**src/rtl/vga_pkg.sv**
```systemverilog
// Shared definitions for the VGA console writer: text geometry, buffer map,
// ASCII control codes and the writer FSM state encoding.
package vga_pkg;

    localparam int          N_COL    = 80;
    localparam int          N_ROW    = 30;
    localparam logic [14:0] BUF_BASE = 15'h4000;
    localparam logic [14:0] REG_BASE = 15'h2000;

    localparam logic [7:0] CR    = 8'h0D;
    localparam logic [7:0] LF    = 8'h0A;
    localparam logic [7:0] BS    = 8'h08;
    localparam logic [7:0] FF    = 8'h0C;
    localparam logic [7:0] SPACE = 8'h20;

    typedef enum logic [2:0] {
        ST_IDLE         = 3'd0,
        ST_WRITE        = 3'd1,
        ST_WAIT_B       = 3'd2,
        ST_CLEAR_WRITE  = 3'd3,
        ST_CLEAR_WAIT_B = 3'd4
    } state_e;

    function automatic logic is_printable(input logic [7:0] c);
        return (c >= 8'h20) && (c <= 8'h7E);
    endfunction

endpackage

```
**src/rtl/vga_axil_wr_master.sv**
```systemverilog
// Single-outstanding AXI-lite write engine: start loads address/data/strobe,
// AW and W complete independently, then one B beat is taken.
module vga_axil_wr_master #(
    parameter int ADDR_W = 15,
    parameter int DATA_W = 32
) (
    input  logic                  clk_i,
    input  logic                  rstn_i,
    input  logic                  start_i,
    input  logic [ADDR_W-1:0]     addr_i,
    input  logic [DATA_W-1:0]     data_i,
    input  logic [DATA_W/8-1:0]   strb_i,
    output logic                  m_awvalid_o,
    input  logic                  m_awready_i,
    output logic [ADDR_W-1:0]     m_awaddr_o,
    output logic                  m_wvalid_o,
    input  logic                  m_wready_i,
    output logic [DATA_W-1:0]     m_wdata_o,
    output logic [DATA_W/8-1:0]   m_wstrb_o,
    input  logic                  m_bvalid_i,
    output logic                  m_bready_o,
    input  logic [1:0]            m_bresp_i,
    output logic                  data_done_o,
    output logic                  done_o,
    output logic                  err_o
);

    logic                  awvalid_q, awvalid_d;
    logic                  wvalid_q,  wvalid_d;
    logic                  bready_q,  bready_d;
    logic [ADDR_W-1:0]     awaddr_q,  awaddr_d;
    logic [DATA_W-1:0]     wdata_q,   wdata_d;
    logic [DATA_W/8-1:0]   wstrb_q,   wstrb_d;

    // Channel valids and payload registers
    always_ff @(posedge clk_i or negedge rstn_i) begin
        if (!rstn_i) begin
            awvalid_q <= 1'b0;
            wvalid_q  <= 1'b0;
            bready_q  <= 1'b0;
            awaddr_q  <= '0;
            wdata_q   <= '0;
            wstrb_q   <= '0;
        end else begin
            awvalid_q <= awvalid_d;
            wvalid_q  <= wvalid_d;
            bready_q  <= bready_d;
            awaddr_q  <= awaddr_d;
            wdata_q   <= wdata_d;
            wstrb_q   <= wstrb_d;
        end
    end

    // Handshake sequencing; start wins because the caller only issues it when the engine is free
    always_comb begin
        awvalid_d   = awvalid_q;
        wvalid_d    = wvalid_q;
        bready_d    = bready_q;
        awaddr_d    = awaddr_q;
        wdata_d     = wdata_q;
        wstrb_d     = wstrb_q;
        data_done_o = 1'b0;
        if (start_i) begin
            awaddr_d  = addr_i;
            wdata_d   = data_i;
            wstrb_d   = strb_i;
            awvalid_d = 1'b1;
            wvalid_d  = 1'b1;
            bready_d  = 1'b0;
        end else if (awvalid_q || wvalid_q) begin
            if (m_awready_i) awvalid_d = 1'b0;
            else             awvalid_d = awvalid_q;
            if (m_wready_i)  wvalid_d  = 1'b0;
            else             wvalid_d  = wvalid_q;
            if (!awvalid_d && !wvalid_d) begin
                bready_d    = 1'b1;
                data_done_o = 1'b1;
            end else begin
                bready_d    = 1'b0;
            end
        end else if (bready_q && m_bvalid_i) begin
            bready_d = 1'b0;
        end else begin
            bready_d = bready_q;
        end
    end

    assign done_o      = bready_q & m_bvalid_i;
    assign err_o       = done_o & (m_bresp_i != 2'b00);
    assign m_awvalid_o = awvalid_q;
    assign m_wvalid_o  = wvalid_q;
    assign m_bready_o  = bready_q;
    assign m_awaddr_o  = awaddr_q;
    assign m_wdata_o   = wdata_q;
    assign m_wstrb_o   = wstrb_q;

endmodule

```
**src/rtl/vga_console_writer.sv**
```systemverilog
// Turns an ASCII byte stream into AXI-lite writes into the VGA character
// buffer, tracking a text cursor and handling CR, LF, BS and FF.
module vga_console_writer
    import vga_pkg::*;
#(
    parameter int                          C_AXI_DATA_WIDTH = 32,
    parameter int                          C_AXI_ADDR_WIDTH = 15,
    parameter int                          N_COL            = 80,
    parameter int                          N_ROW            = 30,
    parameter logic [C_AXI_ADDR_WIDTH-1:0] BUF_BASE         = 15'h4000
) (
    input  logic                            clk_i,
    input  logic                            rstn_i,
    input  logic                            char_valid_i,
    input  logic [7:0]                      char_data_i,
    output logic                            char_ready_o,
    output logic                            m_awvalid_o,
    input  logic                            m_awready_i,
    output logic [C_AXI_ADDR_WIDTH-1:0]     m_awaddr_o,
    output logic                            m_wvalid_o,
    input  logic                            m_wready_i,
    output logic [C_AXI_DATA_WIDTH-1:0]     m_wdata_o,
    output logic [C_AXI_DATA_WIDTH/8-1:0]   m_wstrb_o,
    input  logic                            m_bvalid_i,
    output logic                            m_bready_o,
    input  logic [1:0]                      m_bresp_i,
    output logic [6:0]                      cursor_col_o,
    output logic [4:0]                      cursor_row_o,
    output logic                            busy_o,
    output logic                            err_o
);

    localparam int                STRB_W   = C_AXI_DATA_WIDTH / 8;
    localparam int                N_WORDS  = (N_COL * N_ROW) / 4;
    localparam logic [6:0]        LAST_COL = 7'(N_COL - 1);
    localparam logic [4:0]        LAST_ROW = 5'(N_ROW - 1);
    localparam logic [9:0]        LAST_IDX = 10'(N_WORDS - 1);
    localparam logic [STRB_W-1:0] STRB_LSB = STRB_W'(1);

    state_e      state_q, state_d;
    logic [6:0]  col_q, col_d;
    logic [4:0]  row_q, row_d;
    logic [9:0]  idx_q, idx_d;
    logic        is_bs_q, is_bs_d;
    logic        err_q, err_d;
    logic        char_ready_q, char_ready_d;
    logic        busy_q, busy_d;

    logic                        start_s;
    logic [C_AXI_ADDR_WIDTH-1:0] addr_s;
    logic [C_AXI_DATA_WIDTH-1:0] data_s;
    logic [STRB_W-1:0]           strb_s;
    logic [11:0]                 tile_cur_s, tile_bs_s;
    logic [9:0]                  idx_inc_s;
    logic                        accept_s;
    logic                        eng_data_done_s, eng_done_s, eng_err_s;

    assign tile_cur_s = 12'(row_q) * 12'(N_COL) + 12'(col_q);
    assign tile_bs_s  = 12'(row_q) * 12'(N_COL) + 12'(col_q - 7'd1);
    assign idx_inc_s  = idx_q + 10'd1;
    assign accept_s   = char_valid_i && char_ready_q;

    // FSM, cursor, clear index and status registers
    always_ff @(posedge clk_i or negedge rstn_i) begin
        if (!rstn_i) begin
            state_q      <= ST_IDLE;
            col_q        <= 7'd0;
            row_q        <= 5'd0;
            idx_q        <= 10'd0;
            is_bs_q      <= 1'b0;
            err_q        <= 1'b0;
            char_ready_q <= 1'b0;
            busy_q       <= 1'b0;
        end else begin
            state_q      <= state_d;
            col_q        <= col_d;
            row_q        <= row_d;
            idx_q        <= idx_d;
            is_bs_q      <= is_bs_d;
            err_q        <= err_d;
            char_ready_q <= char_ready_d;
            busy_q       <= busy_d;
        end
    end

    // Character decode, write launch and cursor bookkeeping
    always_comb begin
        state_d = state_q;
        col_d   = col_q;
        row_d   = row_q;
        idx_d   = idx_q;
        is_bs_d = is_bs_q;
        err_d   = err_q;
        start_s = 1'b0;
        addr_s  = '0;
        data_s  = '0;
        strb_s  = '0;
        case (state_q)
            ST_IDLE: begin
                if (!accept_s) begin
                    state_d = ST_IDLE;
                end else if (is_printable(char_data_i)) begin
                    start_s = 1'b1;
                    addr_s  = BUF_BASE | C_AXI_ADDR_WIDTH'(tile_cur_s);
                    data_s  = {STRB_W{char_data_i}};
                    strb_s  = STRB_LSB << tile_cur_s[1:0];
                    is_bs_d = 1'b0;
                    state_d = ST_WRITE;
                end else begin
                    case (char_data_i)
                        CR: col_d = 7'd0;
                        LF: begin
                            col_d = 7'd0;
                            row_d = (row_q == LAST_ROW) ? 5'd0 : row_q + 5'd1;
                        end
                        BS: begin
                            if (col_q != 7'd0) begin
                                col_d   = col_q - 7'd1;
                                start_s = 1'b1;
                                addr_s  = BUF_BASE | C_AXI_ADDR_WIDTH'(tile_bs_s);
                                data_s  = {STRB_W{SPACE}};
                                strb_s  = STRB_LSB << tile_bs_s[1:0];
                                is_bs_d = 1'b1;
                                state_d = ST_WRITE;
                            end else begin
                                state_d = ST_IDLE;
                            end
                        end
                        FF: begin
                            idx_d   = 10'd0;
                            col_d   = 7'd0;
                            row_d   = 5'd0;
                            start_s = 1'b1;
                            addr_s  = BUF_BASE;
                            data_s  = {STRB_W{SPACE}};
                            strb_s  = {STRB_W{1'b1}};
                            state_d = ST_CLEAR_WRITE;
                        end
                        default: state_d = ST_IDLE;
                    endcase
                end
            end
            ST_WRITE: begin
                if (eng_data_done_s) state_d = ST_WAIT_B;
                else                 state_d = ST_WRITE;
            end
            ST_WAIT_B: begin
                if (eng_done_s) begin
                    err_d   = err_q | eng_err_s;
                    state_d = ST_IDLE;
                    // Backspace already moved the cursor when it was decoded
                    if (is_bs_q) begin
                        col_d = col_q;
                    end else if (col_q == LAST_COL) begin
                        col_d = 7'd0;
                        row_d = (row_q == LAST_ROW) ? 5'd0 : row_q + 5'd1;
                    end else begin
                        col_d = col_q + 7'd1;
                    end
                end else begin
                    state_d = ST_WAIT_B;
                end
            end
            ST_CLEAR_WRITE: begin
                if (eng_data_done_s) state_d = ST_CLEAR_WAIT_B;
                else                 state_d = ST_CLEAR_WRITE;
            end
            ST_CLEAR_WAIT_B: begin
                if (!eng_done_s) begin
                    state_d = ST_CLEAR_WAIT_B;
                end else if (idx_q == LAST_IDX) begin
                    err_d   = err_q | eng_err_s;
                    state_d = ST_IDLE;
                end else begin
                    err_d   = err_q | eng_err_s;
                    idx_d   = idx_inc_s;
                    start_s = 1'b1;
                    addr_s  = BUF_BASE + C_AXI_ADDR_WIDTH'({idx_inc_s, 2'b00});
                    data_s  = {STRB_W{SPACE}};
                    strb_s  = {STRB_W{1'b1}};
                    state_d = ST_CLEAR_WRITE;
                end
            end
            default: state_d = ST_IDLE;
        endcase
        char_ready_d = (state_d == ST_IDLE);
        busy_d       = (state_d != ST_IDLE);
    end

    vga_axil_wr_master #(
        .ADDR_W (C_AXI_ADDR_WIDTH),
        .DATA_W (C_AXI_DATA_WIDTH)
    ) u_wr_master (
        .clk_i       (clk_i),
        .rstn_i      (rstn_i),
        .start_i     (start_s),
        .addr_i      (addr_s),
        .data_i      (data_s),
        .strb_i      (strb_s),
        .m_awvalid_o (m_awvalid_o),
        .m_awready_i (m_awready_i),
        .m_awaddr_o  (m_awaddr_o),
        .m_wvalid_o  (m_wvalid_o),
        .m_wready_i  (m_wready_i),
        .m_wdata_o   (m_wdata_o),
        .m_wstrb_o   (m_wstrb_o),
        .m_bvalid_i  (m_bvalid_i),
        .m_bready_o  (m_bready_o),
        .m_bresp_i   (m_bresp_i),
        .data_done_o (eng_data_done_s),
        .done_o      (eng_done_s),
        .err_o       (eng_err_s)
    );

    assign char_ready_o = char_ready_q;
    assign busy_o       = busy_q;
    assign err_o        = err_q;
    assign cursor_col_o = col_q;
    assign cursor_row_o = row_q;

endmodule

```
**config.mk**
```make
export PLATFORM = ihp-sg13g2
export DESIGN_NAME = vga_console_writer
export DESIGN_NICKNAME = d
export VERILOG_FILES = /design/src/rtl/vga_pkg.sv /design/src/rtl/vga_axil_wr_master.sv /design/src/rtl/vga_console_writer.sv
export SDC_FILE = /design/constraint.sdc
export NUM_CORES = 1
export LEC_CHECK = 0
export BUFFER_PORTS_ARGS = -buffer_cell sg13g2_buf_2
export CAP_MARGIN = 0
export CORE_MARGIN = 20
export CORE_UTILIZATION = 58
export CTS_CLUSTER_SIZE = 5
export DETAILED_ROUTE_END_ITERATION = 16
export PLACE_DENSITY_LB_ADDON = 0.12
export REMOVE_ABC_BUFFERS = 1
export SYNTH_ARGS = -nofsm -noshare
export SYNTH_HDL_FRONTEND = slang
export SYNTH_SLANG_ARGS = --single-unit
```
**constraint.sdc**
```tcl
create_clock -name clk_i -period 2.7 [get_ports clk_i]
set_input_delay 0.81 -clock clk_i [delete_from_list [all_inputs] [get_ports clk_i]]
set_output_delay 0.81 -clock clk_i [all_outputs]
set_load 0.01 [all_outputs]
```
==> flow_summary.yaml, run 1 <==
status:
  status: "finished clean"
timing:
  finalCritPeriodShare: 0.813
  worstMarginPinSlew_ns: 0.361
  setup_viol: 0
  fin_crit_ns: 2.19
  drv_fanout: 0
  setup_tns_ns: 0
  max_slew_margin: 0.856
  rsz0062_at_grt: "no"
  final_max_slew_viol_count: 0
  fin_skew_ns: 0.00993
  fmax_ghz: 0.456
  timing_hold_violations_final: 0
clock_tree:
  cts_setup_buffers: 0
  clock_latency_ns: 0.24
  cts_buffer_depth: 2
  cts_max_level: 3
  cts_tree: "done"
  cts_buffers: 9
  cts.sinks: 56
  ctsResizeCount: 0
  hold_buffers: 0
  clkTransAtPathRegs_ns: 0.05
  cts-root-buf: "buf_4"
synth:
  yosysSeqAreaShare: 0.361
  avgSynthCellArea_sq_um: 13.2
  ys_types: 35
  ys_seq_elements: 56
  synth_cells: 575
  synth_warnings: 1
  synth_ff_type: "dfrbpq_1"
  synth_area_sq_um: 7600
pwr:
  power_density_nw_per_um2: 397
  clock_power_share: 0.094
  intPower_mw: 2.13
  power_frac_seq: 0.499
  swShare: 0.343
  p_leak_nw: 306
  p_comb_frac: 0.407
  switchingPower_mw: 1.11
  vdd_drop_max_mv: 4.84
global_route:
  grt_pass1_wl_um: 26700
  grt_overflow_total: 0
  grt_util_all_layers: 0.0957
  antenna_found_initial: 0
  grt_start_max_net_pins: 9
  first_global_vias: 4171
setup_path:
  crit_top_cell: "buf_1"
  arrival_ns: 2.30
  endpoint_kind: "flop"
  max_stage_delay_ns: 0.31
  cp_slowest_cell: "a221oi_1"
  worst_ep_required_time_ns: 2.80
  crit_type: "input port to flop"
  path_cells: "buf_2 > buf_1 > or4_1 > nor3_2 > a21o_1 > a221oi_1 > buf_1 > buf_1 > a22oi_1 > o21ai_1"
  cp_max_fo: 8
  cp-start-kind: "input port"
drt:
  drt-wirelength-per-cell_um: 26.3
  vias: 4182
  drtPass1Iterations: 4
  route.detailed.drc: 0
  drt_wl_total_um: 16800
  antenna_left: 0
  dr.first_iter.drc_count: 310
  drt-vias-per-instance: 6.57
place:
  placedInstanceArea_sq_um: 8050
  place.port_buffers: 78
  place_congestion: 0.529
  hpwlAfterDp_um: 13400
die:
  io_pins: 85
  taps: 0
  coreArea_sq_um: 12500
  die_area_sq_um: 23900
  dieHeight_um: 154
  rows: 29
  initial_core_util: 0.607
  die_x_um: 154
run:
  maxCapViolations: 0
final_layout:
  nNetsFinal: 655
  antenna_cells: 0
  drive_gt1_frac: 0.149
  design_area_sq_um: 8180
  area_growth_pct: 7.64
min_path:
  hold_class: "flop to flop"
[critical path, delay by kind of cell]
family	cells	cell delay, ns
buffers and inverters	4	0.66
AND/OR/NAND/NOR	2	0.19
AO/OA/AOI/OAI	4	0.65
[power groups by stage]
stage          sequential, mW  combinational [mW]  clock, mW
2_1_floorplan            1.74               0.611          0
3_3_place_gp             1.63                1.29          0
3_5_place_dp             1.63                1.32          0
4_1_cts                  1.62                1.32      0.312
5_1_grt                  1.65                1.46      0.337
6_report                 1.62                1.32      0.306
[kinds of logic (layout without fill, tap and decap cells)]
kind of cell / count (synthesis) / in the layout / synth area share
AOI/OAI and AO/OA: 149 / 149 / 0.197
and+or+nand+nor: 226 / 226 / 0.268
other: 1 / 6 / 0.000955
xor gates and xnor gates: 22 / 22 / 0.0420
muxes: 7 / 7 / 0.0167
DFF: 56 / 56 / 0.361
buffers and inverters: 114 / 171 / 0.113
[Yosys cell counts (2+ instances only)]
library cell,count,share of area
a21o_1,11,0.018
a21oi_1,30,0.036
a221oi_1,10,0.019
a22oi_1,29,0.041
and2_1,8,0.0096
and3_1,4,0.0067
and4_1,3,0.0057
buf_1,67,0.064
buf_2,13,0.016
dfrbpq_1,56,0.36
inv_1,30,0.021
mux2_1,7,0.017
nand2_1,53,0.051
nand2b_1,19,0.023
nand3_1,21,0.025
nand3b_1,7,0.012
nand4_1,8,0.011
nor2_1,46,0.044
nor2b_1,6,0.0072
nor3_1,19,0.023
nor3_2,2,0.0043
nor4_1,7,0.010
nor4_2,2,0.0057
o21ai_1,69,0.082
or2_1,10,0.012
or3_1,6,0.010
or4_1,4,0.0076
xnor2_1,10,0.019
xor2_1,12,0.023
[final cells by class]
type                       instances  area [sq um]
clock buffer                       9           131
fill                             694          4350
inverter                          31           174
multi-input combinational        404          3980
sequential                        56          2740
tie                                6          43.5
timing repair buffer             131          1100
[per-layer routing]
metal	GRT usage	up-vias	wire length, um
Metal1	-	2106	-
Metal2	0.251	1955	8990
Metal3	0.143	121	7090
Metal4	0.00231	0	699
Metal5	0	-	0
[cells in the final DEF, fill, tap and decap left out, types with 11 or more instances in the layout]
cell and n:
nor3_1 19, nand2_1 53, nand3_1 21, buf_1 51, xor2_1 12, nor2_1 46
a21o_1 11, a22oi_1 29, inv_1 30, a21oi_1 30, dfrbpq_1 56, buf_2 79
o21ai_1 69, nand2b_1 19
[stage by stage]
step,utilization,worst slack [ns],total power [mW],hold slack [ns],std cells
floorplan,-,-0.0351,2.36,0.274,497
global placement,0.643,0.392,2.92,0.273,628
detailed placement,0.643,0.304,2.95,0.283,628
CTS,0.653,0.543,3.25,0.300,637
global route,0.653,0.391,3.44,0.319,637
finish,0.653,0.506,3.24,0.299,637
[registers in the layout, summed over array words and instances, names as in the netlist]
name,flops
u_wr_master.m_awaddr_o,13
idx_q,10
cursor_col_o,7
u_wr_master.m_wdata_o,7
cursor_row_o,5
u_wr_master.m_wstrb_o,4
state_q,3
busy_o,1
char_ready_o,1
err_o,1
is_bs_q,1
u_wr_master.m_awvalid_o,1
u_wr_master.m_bready_o,1
u_wr_master.m_wvalid_o,1
[worst paths after layout]
check / start / end / slack, ns / cells after the start
max: char_data_i[2] / u_wr_master.m_awaddr_o[5] / 0.51 / 10
min: u_wr_master.m_wstrb_o[1] / u_wr_master.m_wstrb_o[1] / 0.30 / 2
min in group asynchronous: rstn_i / u_wr_master.m_awaddr_o[7] / 0.82 / 1
max in group asynchronous: rstn_i / char_ready_o / 1.30 / 4
min reg2reg: u_wr_master.m_wstrb_o[1] / u_wr_master.m_wstrb_o[1] / 0.30 / 2
max reg2reg: cursor_col_o[0] / u_wr_master.m_awaddr_o[5] / 0.61 / 8
Power figures use the tool's default switching activity.
==> run 2: changes to the inputs <==
- ABC_AREA: default -> 1
- CORE_UTILIZATION: 58 -> 56
- clock period: 2.7 -> 2.3 ns (I/O delays scaled with it)
==> run 2 against run 1 <==
Clock power is 13% higher. Worst hold slack lost 0.013 ns. Routed wire length down 19%. First-iteration DRC count is 44% lower. Combinational power is 54% higher. Core utilization grew 1.0 points. Sequential share of layout area rose by 4.3 points. Largest cell class unchanged. Largest power group unchanged. Highest routed layer is now Metal5.
==> flow_summary.yaml, run 2 <==
clock_tree:
  hold_buffers: 0
  cts-root-buf: "buf_4"
  cts_buffers: 9
  cts_max_level: 3
  cts.sinks: 56
  cts_tree: "done"
  cts_setup_buffers: 0
  cts_buffer_depth: 2
  ctsResizeCount: 0
  clkTransAtPathRegs_ns: 0.05
  clock_latency_ns: 0.24
final_layout:
  regArea_sq_um: 2740
  antenna_cells: 0
  fin_cells: 590
  multi_input_area_sq_um: 3020
  drive_gt1_frac: 0.168
  area_growth_pct: 12.1
  n_fill_cell: 610
  layout_common_cells: "92 x nand2_1, 79 x buf_2, 70 x inv_1"
  final_common_cell: "nand2_1"
  largest_reg_flops: 13
  nNetsFinal: 608
drt:
  drt_wl_total_um: 13600
  route.detailed.drc: 0
  wl_metal3_um: 5970
  dr.first_iter.drc_count: 174
  antenna_left: 0
  drt-vias-per-instance: 5.94
  wl_metal2_um: 7050
  drt-wirelength-per-cell_um: 23.1
  drtPass1Iterations: 4
  vias: 3503
  wl_metal4_um: 571
global_route:
  grt_overflow_total: 0
  first_global_vias: 3441
  grt_pass1_wl_um: 21400
  grt_util_all_layers: 0.0867
  antenna_found_initial: 0
  grt_start_max_net_pins: 9
timing:
  drv_fanout: 0
  final_max_slew_viol_count: 0
  setup_viol: 0
  worstMarginPinSlew_ns: 0.323
  setup_tns_ns: 0
  fin_ws_ns: 0.243
  timing_hold_violations_final: 0
  rsz0062_at_grt: "no"
  finalCritPeriodShare: 0.895
  fmax_ghz: 0.486
  fin_crit_ns: 2.06
  fin_skew_ns: 0.0103
  max_slew_margin: 0.871
  whs_ns: 0.285
min_path:
  holdPathStages: 1
  hold_class: "flop to flop"
place:
  place_congestion: 0.499
  place.port_buffers: 78
  pre_cts_ws_ns: 0.0289
  hpwlAfterDp_um: 11400
  dp.cells: 581
synth:
  synth_area_leaders: "dfrbpq_1 42%, nand2_1 10%, o21ai_1 6.3%, nor2_1 6.0%, inv_1 5.9%"
  synth_warnings: 1
  synth_commonest_cells: "92 x nand2_1, 70 x inv_1, 56 x dfrbpq_1"
  synth_most_common_cell: "nand2_1"
  yosys.area.top_type: "dfrbpq_1"
  ys_types: 29
  avgSynthCellArea_sq_um: 12.7
  synth_ff_type: "dfrbpq_1"
  synth_cells: 508
  synth_top_area_share: 0.425
  synth_area_sq_um: 6460
  yosysSeqAreaShare: 0.425
  ys_seq_elements: 56
die:
  rows: 27
  io_pins: 85
  die_area_sq_um: 21700
  die_x_um: 147
  initial_core_util: 0.592
  coreArea_sq_um: 10900
  dieHeight_um: 147
  taps: 0
setup_path:
  r2r_cells: 12
  cp_max_fo: 8
  crit_type: "input port to flop"
  endpoint_kind: "flop"
  worst_ep_required_time_ns: 2.41
  cp-start-kind: "input port"
  arrival_ns: 2.16
status:
  status: "finished clean"
pwr:
  finalPower_mw: 4.43
  vdd_drop_max_mv: 13.1
  p_leak_nw: 257
  power_density_nw_per_um2: 611
run:
  maxCapViolations: 0
[run 2: changes by cell type after synthesis, sizes merged, moves of 9 or more]
cell,previous run,this run
inv,31,71
nand2,54,95
a221oi,10,0
o21ai,69,45
buf,83,39
or2,10,0
a21o,11,2
nor2,46,57
a22oi,29,12
[run 2: per-layer routing]
layer	up-vias	global-route usage	part of all wire
Metal2	1579	0.223	0.52
Metal3	104	0.134	0.44
Metal4	2	0	0.042
Metal5	-	0	0.0019
Metal1	1818	-	-
[run 2: per-stage QoR]
step | instance area (sq um) | util
3_5_place_dp | 7110 | 0.651
2_1_floorplan | 6190 | -
3_3_place_gp | 7110 | 0.651
4_1_cts | 7240 | 0.663
5_1_grt | 7240 | 0.663
6_report | 7240 | 0.663
[run 2: cell families (layout without fill, tap and decap cells)]
| kind of cell | Yosys count | after routing | synth area share |
|---|---|---|---|
| compound gates | 90 | 90 | 0.132 |
| xor+xnor | 14 | 14 | 0.0314 |
| buf+inv | 110 | 187 | 0.108 |
| flops | 56 | 56 | 0.425 |
| mux | 1 | 1 | 0.00281 |
| other cells | 1 | 6 | 0.00112 |
| simple gates | 236 | 236 | 0.301 |
[run 2: cell type report]
type,count,area share
Clock buffer,9,0.0180
Inverter,71,0.0536
Multi-Input combinational cell,341,0.417
Sequential cell,56,0.379
Tie cell,6,0.00601
Timing Repair Buffer,107,0.127
[run 2: power by group]
part | internal (mW) | switching [mW]
Sequential | 1.84 | 0.211
Combinational | 0.799 | 1.23
Clock | 0.145 | 0.201
Total | 2.78 | 1.64
[run 2: final timing paths]
path	slack, ns	end	from
min in group asynchronous	0.69	cursor_row_o[2]	rstn_i
max reg2reg	0.44	cursor_col_o[6]	cursor_col_o[0]
max in group asynchronous	1.09	u_wr_master.m_wstrb_o[3]	rstn_i
max	0.24	cursor_col_o[6]	char_data_i[3]
min reg2reg	0.29	u_wr_master.m_awaddr_o[14]	u_wr_master.m_awaddr_o[14]
min	0.29	u_wr_master.m_awaddr_o[14]	u_wr_master.m_awaddr_o[14]
[run 2: worst max-delay path, stage by stage]
cell,delay [ns]
buf_2,0.07
nand2_1,0.07
nor3_1,0.11
nand4_1,0.11
nand2_1,0.07
inv_1,0.06
nand2_2,0.07
inv_1,0.07
a21oi_1,0.12
nand2_1,0.08
a21oi_1,0.27
buf_1,0.24
nor2_1,0.07
a21oi_1,0.07
